**src/rtl/chest_interp_pkg.sv**
```systemverilog
// ---------------------------------------------------------------------------
// chest_interp_pkg
// Shared definitions for the interpolation capture bank:
//   - state_t        : FSM state encoding (IDLE / CAPTURE / HOLD)
//   - sat_hi/sat_lo  : signed saturation bounds for a given register width
//   - width limits   : supported ranges for NUM_REG and REG_W
// ---------------------------------------------------------------------------
package chest_interp_pkg;

  typedef enum logic [1:0] {
    ST_IDLE    = 2'd0,
    ST_CAPTURE = 2'd1,
    ST_HOLD    = 2'd2
  } state_t;

  localparam int MIN_REG_W   = 8;
  localparam int MAX_REG_W   = 32;
  localparam int MAX_NUM_REG = 8;

  // Largest value representable in a w-bit two's-complement register.
  function automatic longint sat_hi(input int w);
    return (longint'(1) <<< (w - 1)) - longint'(1);
  endfunction

  // Smallest value representable in a w-bit two's-complement register.
  function automatic longint sat_lo(input int w);
    return -(longint'(1) <<< (w - 1));
  endfunction

endpackage : chest_interp_pkg

```
**src/rtl/sat_conv.sv**
```systemverilog
// ---------------------------------------------------------------------------
// sat_conv
// Combinational signed width conversion from an ADD_W-bit adder result to a
// REG_W-bit stored term. Wider/equal targets sign-extend; narrower targets
// saturate to the signed range of REG_W and raise o_clip when clipping.
// Ports:
//   i_din  [ADD_W-1:0] signed input value
//   o_dout [REG_W-1:0] signed converted value
//   o_clip             1 when the input was outside the target range
// ---------------------------------------------------------------------------
module sat_conv
  import chest_interp_pkg::*;
#(
  parameter int ADD_W = 20,
  parameter int REG_W = 18
) (
  input  logic signed [ADD_W-1:0] i_din,
  output logic signed [REG_W-1:0] o_dout,
  output logic                    o_clip
);

  generate
    if (REG_W >= ADD_W) begin : g_extend
      // Size cast of a signed operand sign-extends.
      assign o_dout = REG_W'(i_din);
      assign o_clip = 1'b0;
    end else begin : g_saturate
      localparam logic signed [ADD_W-1:0] HI = ADD_W'(sat_hi(REG_W));
      localparam logic signed [ADD_W-1:0] LO = ADD_W'(sat_lo(REG_W));

      always_comb begin
        // NOTE: every output gets a default first so no path leaves it
        // unassigned, which would otherwise infer a latch.
        o_dout = i_din[REG_W-1:0];
        o_clip = 1'b0;
        if (i_din > HI) begin
          o_dout = HI[REG_W-1:0];
          o_clip = 1'b1;
        end else if (i_din < LO) begin
          o_dout = LO[REG_W-1:0];
          o_clip = 1'b1;
        end
      end
    end
  endgenerate

endmodule : sat_conv

```
**src/rtl/interp_capture_bank.sv**
```systemverilog
// ---------------------------------------------------------------------------
// interp_capture_bank
// Captures NUM_REG signed interpolation terms, one per valid cycle, from one
// of two adder buses (chosen per register by SRC_MASK), converts each to
// REG_W bits and holds the complete frame until the consumer accepts it.
// Ports:
//   clk, rst            clock (rising edge), async active-low reset
//   start               begin a capture frame (honoured in IDLE / on handshake)
//   clear               synchronous abort: zero everything, back to IDLE
//   in_valid            adder results valid this cycle
//   adder1_res/2_res    signed source buses (ADD_W bits)
//   out_ready           consumer accepts the held frame
//   regs_out            register i at bits [i*REG_W +: REG_W]
//   out_valid           complete frame held
//   busy                high while capturing
//   sat_flag            sticky: a capture in this frame was clipped
// ---------------------------------------------------------------------------
module interp_capture_bank
  import chest_interp_pkg::*;
#(
  parameter int                 NUM_REG  = 3,
  parameter int                 ADD_W    = 20,
  parameter int                 REG_W    = 18,
  parameter logic [NUM_REG-1:0] SRC_MASK = NUM_REG'(3'b100)
) (
  input  logic                       clk,
  input  logic                       rst,
  input  logic                       start,
  input  logic                       clear,
  input  logic                       in_valid,
  input  logic signed [ADD_W-1:0]    adder1_res,
  input  logic signed [ADD_W-1:0]    adder2_res,
  input  logic                       out_ready,
  output logic [NUM_REG*REG_W-1:0]   regs_out,
  output logic                       out_valid,
  output logic                       busy,
  output logic                       sat_flag
);

  localparam int                 IDX_W    = (NUM_REG > 1) ? $clog2(NUM_REG) : 1;
  localparam logic [IDX_W-1:0]   LAST_IDX = IDX_W'(NUM_REG - 1);

  state_t                   r_state;
  logic [IDX_W-1:0]         r_index;
  logic signed [REG_W-1:0]  r_regs [NUM_REG];
  logic                     r_out_valid;
  logic                     r_busy;
  logic                     r_sat;

  logic signed [REG_W-1:0]  w_conv1;
  logic signed [REG_W-1:0]  w_conv2;
  logic                     w_clip1;
  logic                     w_clip2;
  logic                     w_use_src2;
  logic signed [REG_W-1:0]  w_cap_val;
  logic                     w_cap_clip;

  sat_conv #(.ADD_W(ADD_W), .REG_W(REG_W)) u_conv1 (
    .i_din  (adder1_res),
    .o_dout (w_conv1),
    .o_clip (w_clip1)
  );

  sat_conv #(.ADD_W(ADD_W), .REG_W(REG_W)) u_conv2 (
    .i_din  (adder2_res),
    .o_dout (w_conv2),
    .o_clip (w_clip2)
  );

  // Source for the register currently being filled.
  assign w_use_src2 = SRC_MASK[r_index];
  assign w_cap_val  = w_use_src2 ? w_conv2 : w_conv1;
  assign w_cap_clip = w_use_src2 ? w_clip2 : w_clip1;

  // NOTE: sequential state uses non-blocking assignments only, so every
  // register samples the pre-edge values regardless of statement order.
  always_ff @(posedge clk or negedge rst) begin
    if (!rst) begin
      r_state     <= ST_IDLE;
      r_index     <= '0;
      // NOTE: the term array is reset explicitly; a discarded frame must
      // never leak stale terms onto regs_out.
      for (int i = 0; i < NUM_REG; i++) r_regs[i] <= '0;
      r_out_valid <= 1'b0;
      r_busy      <= 1'b0;
      r_sat       <= 1'b0;
    end else if (clear) begin
      // Abort outranks start, in_valid and the output handshake.
      r_state     <= ST_IDLE;
      r_index     <= '0;
      for (int i = 0; i < NUM_REG; i++) r_regs[i] <= '0;
      r_out_valid <= 1'b0;
      r_busy      <= 1'b0;
      r_sat       <= 1'b0;
    end else begin
      case (r_state)
        ST_IDLE: begin
          if (start) begin
            r_state <= ST_CAPTURE;
            r_busy  <= 1'b1;
            r_index <= '0;
            r_sat   <= 1'b0;
          end
        end

        ST_CAPTURE: begin
          if (in_valid) begin
            r_regs[r_index] <= w_cap_val;
            if (w_cap_clip) r_sat <= 1'b1;
            if (r_index == LAST_IDX) begin
              r_state     <= ST_HOLD;
              r_out_valid <= 1'b1;
              r_busy      <= 1'b0;
              r_index     <= '0;
            end else begin
              r_index <= r_index + 1'b1;
            end
          end
        end

        ST_HOLD: begin
          if (out_ready) begin
            r_out_valid <= 1'b0;
            // Start on the accepting cycle chains frames back to back.
            if (start) begin
              r_state <= ST_CAPTURE;
              r_busy  <= 1'b1;
              r_index <= '0;
              r_sat   <= 1'b0;
            end else begin
              r_state <= ST_IDLE;
            end
          end
        end

        default: begin
          r_state     <= ST_IDLE;
          r_index     <= '0;
          r_out_valid <= 1'b0;
          r_busy      <= 1'b0;
        end
      endcase
    end
  end

  generate
    for (genvar g = 0; g < NUM_REG; g++) begin : g_pack
      assign regs_out[g*REG_W +: REG_W] = r_regs[g];
    end
  endgenerate

  assign out_valid = r_out_valid;
  assign busy      = r_busy;
  assign sat_flag  = r_sat;

endmodule : interp_capture_bank

```
**config.mk**
```make
export PLATFORM = asap7
export DESIGN_NAME = interp_capture_bank
export DESIGN_NICKNAME = d
export VERILOG_FILES = /design/src/rtl/chest_interp_pkg.sv /design/src/rtl/sat_conv.sv /design/src/rtl/interp_capture_bank.sv
export SDC_FILE = /design/constraint.sdc
export NUM_CORES = 1
export LEC_CHECK = 0
export BUFFER_PORTS_ARGS = -buffer_cell BUFx2_ASAP7_75t_R
export CAP_MARGIN = 20
export CORE_MARGIN = 1
export CORE_UTILIZATION = 55
export CORNER = WC
export DETAILED_ROUTE_END_ITERATION = 10
export PLACE_DENSITY = 0.88
export SLEW_MARGIN = 20
export SYNTH_ARGS = -nofsm -noshare
export SYNTH_HDL_FRONTEND = slang
export SYNTH_SLANG_ARGS = --single-unit
```
**constraint.sdc**
```tcl
# times in ps, capacitances in fF
create_clock -name clk -period 620 [get_ports clk]
set_clock_uncertainty 5 [all_clocks]
set_input_delay 31 -clock clk [delete_from_list [all_inputs] [get_ports clk]]
set_output_delay 31 -clock clk [all_outputs]
set_load 2 [all_outputs]
```
==> summary.txt, run 1 <==
Worst setup path
  – Critical path data required time: 678 ps
  – Crit-path leading delay family: buffers and inverters
  – R2R setup slack: 85 ps
  – Critical path class: reg2reg
  – CP bufs+invs: 2
  – Worst setup SP type: flop
  – Worst path cell trace: INVx3 > AND4x1 > BUFx2 > AOI21x1 > OA211x2 > OAI22x1
  – CP Max Fanout: 21
  – CP Data Arrival Time: 593 ps
  – Worst setup EP type: flop
  – Crit-path max cell delay: 134 ps
  – Slowest-stage cell, CP: DFFASRHQNx1

STA
  – Relative slew slack: 38.0%
  – # setup viols final: 0
  – Setup TNS: 0 ps
  – Min setup slack post-route: 85.0 ps
  – Final min period: 535 ps
  – Hold WS: 2.92 ps
  – Max Clk Rate: 1870 MHz
  – Slew Viols, Final: 0
  – Final hold violations: 0
  – RSZ-0062 raised after global routing: no
  – Actual slew at the worst max-slew pin: 198 ps
  – Final worst path period share: 86.3%

Global routing
  – Largest net degree at the start of global routing: 40
  – Vias in the first global route: 3682
  – First-pass GRT wire length: 1840 µm
  – All-Layer GR Usage: 10.7%
  – Grt ovf: 0

Run status
  – Status: finished, final reports clean

Job
  – Max Cap Viol: 0

CTS
  – Total setup buffers inserted after CTS: 0
  – CTS root buffer: BUFx2
  – CTS buffer count: 9
  – CTS clock-pin slew for the worst setup and hold paths: 50 ps
  – Worst-Skew Late Latency: 95 ps
  – Cts hold-fix bufs: 26
  – Clk buf depth: 2
  – TritonCTS clock tree: built
  – CTS Sinks: 61
  – Max H-tree Level: 3

Synthesis
  – Sequential share of the synthesized area: 45.9%
  – Flops & latches, synth: 61
  – Syn Inst Count: 344
  – Yosys cell types: 31
  – Synth warn: 1
  – Netlist Area Pre-Place: 50.4 µm²
  – Avg Inst Size Synth: 0.146 µm²

Routing
  – Number of DRC markers in iteration 0: 109
  – Via count: 4025
  – M2 WL: 378 µm
  – Via density: 6.69
  – Per-cell routed wire length: 1.92 µm
  – M4 WL: 181 µm
  – Detailed Route WL: 1160 µm
  – Initial DRT Pass Iterations: 4
  – DRC violations left: 0
  – Routed Antenna Nets: 0
  – M3 wire length: 527 µm

Cells and area
  – Synthesis-to-finish area growth: 25.5%
  – Leading cell type in the layout, fill and taps excluded: BUFx2
  – Most frequent cells in the layout: 147 x BUFx2, 64 x INVx1, 61 x DFFASRHQNx1, 61 x TIEHIx1, 34 x OAI22x1
  – Nets: 573
  – Design area: 63.2 µm²
  – ANT cells: 0
  – Fraction of layout cells with a size suffix above 1: 35.5%

Place
  – Gpl congestion: 0.556
  – Post-Place Worst Slack: 96.2 ps
  – Final HPWL DP: 876 µm
  – IO buf count: 102
  – Post-Place Cell Area: 59.8 µm²

Floorplan
  – IO Pins: 103
  – Rows: 35
  – Initial Utilization: 56.1%
  – Core area: 89.8 µm²
  – Die area: 134 µm²
  – Chip width: 11.6 µm
  – Die Y: 11.6 µm

Power and ir drop
  – Pwr Density: 2330 mW/mm²
  – Total power: 0.147 mW
  – Leak Pwr: 704 nW
  – Worst vdd ir: 0.957 mV

Min path
  – Hold Crit Class: in2reg
-- Yosys cell counts (all sizes together) --
| library cell | instances | area share (%) |
|---|---|---|
| DFFASRHQN | 61 | 46 |
| OA22 | 1 | 0.29 |
| AOI22 | 1 | 0.29 |
| AO21 | 12 | 2.1 |
| TIEHI | 1 | 0.087 |
| NOR2 | 3 | 0.52 |
| AND3 | 20 | 3.7 |
| OR2 | 1 | 0.17 |
| AO32 | 2 | 0.46 |
| AOI21 | 21 | 4.9 |
| OA21 | 3 | 0.61 |
| OR5 | 1 | 0.23 |
| OAI22 | 34 | 9.8 |
| OR3 | 22 | 3.9 |
| NAND2 | 21 | 3.9 |
| AND4 | 2 | 0.41 |
| BUF | 27 | 6.7 |
| AND2 | 6 | 1.2 |
| INV | 66 | 5.8 |
| OAI21 | 21 | 4.9 |
| AO221 | 1 | 0.29 |
| OA211 | 17 | 3.9 |
-- stage by stage --
| step | std cells | util (%) |
|---|---|---|
| floorplan | 404 | - |
| global placement | 558 | 66.5 |
| detailed placement | 558 | 66.5 |
| CTS | 600 | 70.2 |
| global route | 602 | 70.4 |
| finish | 602 | 70.4 |
-- routing by layer --
metal	vias up	global-route usage, %	share of wire, %
M2	2075	25.7	33
M5	0	4.46	6.1
M3	407	19.6	46
M7	-	0	0
M1	1467	-	-
M6	0	0	0
M4	76	3.60	16
-- worst min-delay path: stages --
cell	delay (ps)
BUFx2	26
INVx1	24
OR5x1	39
OAI21x1	12
-- logic make-up after synthesis --
group,synth area share (%)
AO/OA/AOI/OAI,27.5
buffers and inverters,12.5
flip-flops,45.9
other,0.0869
AND/OR/NAND/NOR,13.9
-- final timing paths --
check                                from            to  depth (start not counted)
max                            r_index[1]  regs_out[13]                          6
min                        adder1_res[19]  regs_out[35]                          4
max reg2reg                    r_index[1]  regs_out[13]                          6
min reg2reg                  regs_out[47]  regs_out[47]                          1
max in group asynchronous             rst   regs_out[8]                          5
min in group asynchronous             rst    r_state[0]                          5
-- cell type report --
type	count	area, µm²
clock buffers	11	0.933
repair buffers	139	10.2
multi-input cells	189	20.9
fillers	473	26.6
inverters	66	2.95
flip-flops and latches	61	23.1
tie cells	61	2.67
clock inverters	5	0.408
well taps	70	2.04
-- where the power goes --
part           internal, mW  switching, mW
logic                0.0142         0.0199
clock network        0.0211         0.0350
registers            0.0543        0.00211
total                0.0895         0.0569
-- sequential cells by signal, indices dropped and copies added (netlist names) --
signal / flops
busy: 1
out_valid: 1
r_index: 2
r_state: 2
regs_out: 54
sat_flag: 1
Note: power is estimated with default switching activity, not from simulation.
==> run 2, diff against run 1 <==
--- a/config.mk
+++ b/config.mk
@@ -5,13 +5,14 @@
 export SDC_FILE = /design/constraint.sdc
 export NUM_CORES = 1
 export LEC_CHECK = 0
-export BUFFER_PORTS_ARGS = -buffer_cell BUFx2_ASAP7_75t_R
+export BUFFER_PORTS_ARGS = -buffer_cell BUFx4_ASAP7_75t_R
 export CAP_MARGIN = 20
 export CORE_MARGIN = 1
 export CORE_UTILIZATION = 55
 export CORNER = WC
 export DETAILED_ROUTE_END_ITERATION = 10
 export PLACE_DENSITY = 0.88
+export SKIP_CTS_REPAIR_TIMING = 1
 export SLEW_MARGIN = 20
 export SYNTH_ARGS = -nofsm -noshare
 export SYNTH_HDL_FRONTEND = slang
==> summary.txt, run 2 (synthesized netlist as in run 1, its figures left out) <==
Run status
  – Status: finished, final reports clean

Global routing
  – Largest net degree at the start of global routing: 62
  – All-Layer GR Usage: 10.5%
  – Vias in the first global route: 3566
  – Grt ovf: 0
  – First-pass GRT wire length: 1820 µm

Worst setup path
  – Worst path cell trace: INVx3 > AND4x1 > BUFx2 > AOI21x1 > OA211x2 > OAI22x1
  – Crit-path max cell delay: 134 ps
  – Critical R2R Capture: regs_out[3]
  – Worst reg2reg path startpoint: r_index[1]
  – CP Max Fanout: 21
  – Slowest-stage cell, CP: DFFASRHQNx1
  – Critical path data required time: 673 ps
  – R2R setup slack: 85 ps
  – Critical path class: reg2reg
  – Crit-path leading delay family: buffers and inverters
  – R2R depth: 6
  – CP Data Arrival Time: 588 ps
  – CP bufs+invs: 2
  – Worst setup EP type: flop
  – Worst setup SP type: flop

STA
  – # setup viols final: 0
  – Slew Viols, Final: 0
  – Max Clk Rate: 1870 MHz
  – Final worst path period share: 86.4%
  – Final min period: 535 ps
  – Setup TNS: 0 ps
  – Relative slew slack: 38.5%
  – RSZ-0062 raised after global routing: no
  – Final hold violations: 0
  – Actual slew at the worst max-slew pin: 197 ps

Floorplan
  – Rows: 35
  – Core area: 89.8 µm²
  – Die Y: 11.6 µm
  – IO Pins: 103
  – Die area: 134 µm²
  – Initial Utilization: 56.1%
  – Chip width: 11.6 µm

Power and ir drop
  – Switching share of power: 34.7%
  – Leak Pwr: 822 nW
  – Worst vdd ir: 0.847 mV
  – Combinational cell fraction of total power: 23.5%
  – Clock power share: 39.9%
  – Switching pwr: 0.0537 mW
  – Flop pwr share: 36.6%
  – Pwr Density: 2390 mW/mm²
  – Int Power: 0.100 mW

Place
  – Final HPWL DP: 879 µm
  – Placed Cells incl. Taps: 557
  – Post-Place Cell Area: 62.7 µm²
  – IO buf count: 102
  – Gpl congestion: 0.566

Min path
  – Hold Crit Class: in2reg
  – Hold path cells: 4
  – Hold wc startpoint: adder1_res[16]
  – Min-Delay Endpoint: regs_out[16]

CTS
  – CTS buffer count: 9
  – TritonCTS clock tree: built
  – CTS clock-pin slew for the worst setup and hold paths: 48 ps
  – Worst-Skew Late Latency: 92 ps
  – Clk buf depth: 2
  – CTS Sinks: 61
  – Max H-tree Level: 3
  – CTS root buffer: BUFx2

Routing
  – Via density: 6.77
  – Routed Antenna Nets: 0
  – Per-cell routed wire length: 1.96 µm
  – Initial DRT Pass Iterations: 4
  – Via count: 3935
  – Detailed Route WL: 1140 µm
  – Number of DRC markers in iteration 0: 94
  – DRC violations left: 0

Job
  – Max Cap Viol: 0

Cells and area
  – Most frequent cells in the layout: 102 x BUFx4, 64 x INVx1, 61 x DFFASRHQNx1, 61 x TIEHIx1, 34 x OAI22x1
  – Leading cell type in the layout, fill and taps excluded: BUFx4
  – Core Util, Final: 72.1%
  – Multi-input logic area: 20.9 µm²
  – Synthesis-to-finish area growth: 28.7%
  – Storage element area: 23.1 µm²
  – Final Instance Count excl. Fillers: 581
  – FILL cells: 452
  – Fraction of layout cells with a size suffix above 1: 32.9%
  – Nets: 552
  – Design area: 64.8 µm²
  – ANT cells: 0
  – Max reg flops: 54
## run 2: how the worst max path moves through the flow
stage	start	to	slack, ps	depth (start not counted)
after global placement	r_index[1]	regs_out[16]	102	6
after CTS	r_index[1]	regs_out[3]	88	6
after floorplan	r_index[1]	regs_out[6]	213	7
after global routing	r_index[1]	regs_out[0]	70	6
after detailed placement	r_index[1]	regs_out[3]	94	6
final	r_index[1]	regs_out[3]	85	6
## run 2: cell type report
| type | count | share of cell area (%) |
|---|---|---|
| Sequential cell | 61 | 35.7 |
| Timing Repair Buffer | 118 | 17.9 |
| Clock inverter | 2 | 0.248 |
| Inverter | 66 | 4.55 |
| Multi-Input combinational cell | 189 | 32.2 |
| Tie cell | 61 | 4.12 |
| Clock buffer | 14 | 2.14 |
| Tap cell | 70 | 3.15 |
## run 2: metrics by stage
| stage | hold WS (ps) | setup slack [ps] | power [mW] |
|---|---|---|---|
| floorplan | -2.25 | 213 | 0.0820 |
| global placement | 77.2 | 102 | 0.0933 |
| detailed placement | 77.4 | 94.3 | 0.0937 |
| CTS | -28.3 | 87.6 | 0.154 |
| global route | 0.770 | 70.3 | 0.160 |
| finish | 8.55 | 84.5 | 0.155 |
## run 2: power groups by stage
stage / sequential [mW] / combinational, mW / clock [mW]
4_1_cts: 0.0566 / 0.0355 / 0.0617
5_1_grt: 0.0567 / 0.0380 / 0.0650
6_report: 0.0566 / 0.0364 / 0.0617
3_3_place_gp: 0.0583 / 0.0350 / 0
2_1_floorplan: 0.0576 / 0.0245 / 0
3_5_place_dp: 0.0584 / 0.0354 / 0
## run 2: metal layers
metal	share of wire, %	wire [µm]	GRT usage [%]	vias up
M7	0	0	0	-
M3	47	530	19.5	349
M6	0	0	0	0
M1	-	-	-	1425
M4	15	166	3.51	71
M5	5.5	63	4.00	0
M2	33	377	25.2	2090
## run 2: worst register-to-register path, stage by stage, from the launching register on
cell and delay, ps:
DFFASRHQNx1 134, INVx3 67, AND4x1 60, BUFx2 90, AOI21x1 48, OA211x2 74
OAI22x1 24
==> run 3, diff against run 2 <==
--- a/config.mk
+++ b/config.mk
@@ -11,6 +11,7 @@
 export CORE_UTILIZATION = 55
 export CORNER = WC
 export DETAILED_ROUTE_END_ITERATION = 10
+export HOLD_SLACK_MARGIN = 12.0
 export PLACE_DENSITY = 0.88
 export SKIP_CTS_REPAIR_TIMING = 1
 export SLEW_MARGIN = 20
==> summary.txt, run 3 (synthesized netlist as in run 1, its figures left out) <==
Run status
  – Status: finished, final reports clean

STA
  – Max Clk Rate: 1870 MHz
  – Min setup slack post-route: 84.2 ps
  – # setup viols final: 0
  – Relative slew slack: 40.5%
  – Hold WS: 20.2 ps
  – Final worst path period share: 86.4%
  – Final min period: 536 ps
  – Actual slew at the worst max-slew pin: 190 ps
  – Setup TNS: 0 ps
  – RSZ-0062 raised after global routing: no
  – Final hold violations: 0
  – Slew Viols, Final: 0

CTS
  – CTS Sinks: 61
  – CTS clock-pin slew for the worst setup and hold paths: 45 ps
  – CTS buffer count: 9
  – Worst-Skew Late Latency: 93 ps
  – Clk buf depth: 2
  – CTS root buffer: BUFx2
  – TritonCTS clock tree: built
  – Max H-tree Level: 3

Routing
  – Routed Antenna Nets: 0
  – Detailed Route WL: 1170 µm
  – M2 WL: 390 µm
  – Per-cell routed wire length: 1.94 µm
  – DRC violations left: 0
  – Via count: 4014
  – Initial DRT Pass Iterations: 3
  – M4 WL: 165 µm
  – M3 wire length: 545 µm
  – Via density: 6.66
  – Number of DRC markers in iteration 0: 127

Floorplan
  – Core area: 89.8 µm²
  – Chip width: 11.6 µm
  – Initial Utilization: 56.1%
  – Die area: 134 µm²
  – Die Y: 11.6 µm
  – Rows: 35
  – IO Pins: 103

Worst setup path
  – Worst reg2reg path startpoint: r_index[1]
  – Worst setup EP type: flop
  – R2R setup slack: 84 ps
  – Worst setup SP type: flop
  – Critical path class: reg2reg
  – CP Data Arrival Time: 589 ps
  – Critical path data required time: 673 ps
  – R2R depth: 6
  – Critical R2R Capture: regs_out[16]
  – CP Max Fanout: 21

Power and ir drop
  – Combinational cell fraction of total power: 24.5%
  – Pwr Density: 2360 mW/mm²
  – Leak Pwr: 847 nW
  – Int Power: 0.102 mW
  – Worst vdd ir: 0.845 mV
  – Clock power share: 39.4%
  – Switching share of power: 34.7%
  – Flop pwr share: 36.1%
  – Switching pwr: 0.0544 mW

Cells and area
  – FILL cells: 433
  – ANT cells: 0
  – Max reg flops: 54
  – Fraction of layout cells with a size suffix above 1: 35.6%
  – Core Util, Final: 74.0%
  – Final Instance Count excl. Fillers: 603
  – Synthesis-to-finish area growth: 32.1%
  – Leading cell type in the layout, fill and taps excluded: BUFx4
  – Nets: 574
  – Most frequent cells in the layout: 102 x BUFx4, 64 x INVx1, 61 x DFFASRHQNx1, 61 x TIEHIx1, 47 x BUFx2

Global routing
  – All-Layer GR Usage: 10.5%
  – Grt ovf: 0
  – First-pass GRT wire length: 1820 µm
  – Largest net degree at the start of global routing: 62
  – M3 usage: 19.5%
  – Vias in the first global route: 3566
  – Global Route M4 Usage: 3.51%
  – M2 Usage GRT: 25.2%
  – Most Crowded Layer GR: M2

Min path
  – Hold Crit Class: in2reg
  – Hold path cells: 5
  – Min-Delay Endpoint: r_index[1]
  – Hold wc startpoint: in_valid

Place
  – Final HPWL DP: 879 µm
  – IO buf count: 102
  – Placed Cells incl. Taps: 557
  – Gpl congestion: 0.566
  – Post-Place Worst Slack: 94.3 ps

Job
  – Max Cap Viol: 0
## run 3: cell count changes in the layout (fill, tap and decap cells not counted)
cell and change:
BUFx2 +21, BUFx8 +1
## run 3: worst max path at each step
stage / startpoint / end / slack (ps) / cells after the start
after floorplan: r_index[1] / regs_out[6] / 213 / 7
after global placement: r_index[1] / regs_out[16] / 102 / 6
final: r_index[1] / regs_out[16] / 84 / 6
after global routing: r_index[1] / regs_out[0] / 70 / 6
after CTS: r_index[1] / regs_out[3] / 88 / 6
after detailed placement: r_index[1] / regs_out[3] / 94 / 6
## run 3: stage by stage
stage	instance area, µm²	power, mW
2_1_floorplan	53.0	0.0820
3_3_place_gp	62.7	0.0933
3_5_place_dp	62.7	0.0937
4_1_cts	64.2	0.154
5_1_grt	66.5	0.162
6_report	66.5	0.157
## run 3: layout make-up
type,instances,area [µm²],area share (%)
Sequential cell,61,23.1,34.8
Multi-Input combinational cell,189,20.9,31.4
Timing Repair Buffer,140,13.3,20.0
Inverter,66,2.95,4.43
Tie cell,61,2.67,4.01
Tap cell,70,2.04,3.07
Clock buffer,14,1.39,2.08
Clock inverter,2,0.160,0.241
## run 3: worst max-delay path: stages, from the launching register on
cell         delay (ps)
DFFASRHQNx1         134
INVx3                67
AND4x1               58
BUFx2                90
AOI21x1              45
OA211x2              76
OAI22x1              24
## run 3: power by group through the flow
stage | Sequential, mW | Combinational (mW) | Clock [mW]
floorplan | 0.0576 | 0.0245 | 0
global placement | 0.0583 | 0.0350 | 0
detailed placement | 0.0584 | 0.0354 | 0
CTS | 0.0566 | 0.0355 | 0.0617
global route | 0.0567 | 0.0402 | 0.0650
finish | 0.0566 | 0.0384 | 0.0619
## run 3: routing by layer
metal	vias to the layer above	part of all wire, %
M3	359	47
M5	0	5.7
M4	73	14
M7	-	0
M2	2113	33
M1	1469	-
M6	0	0
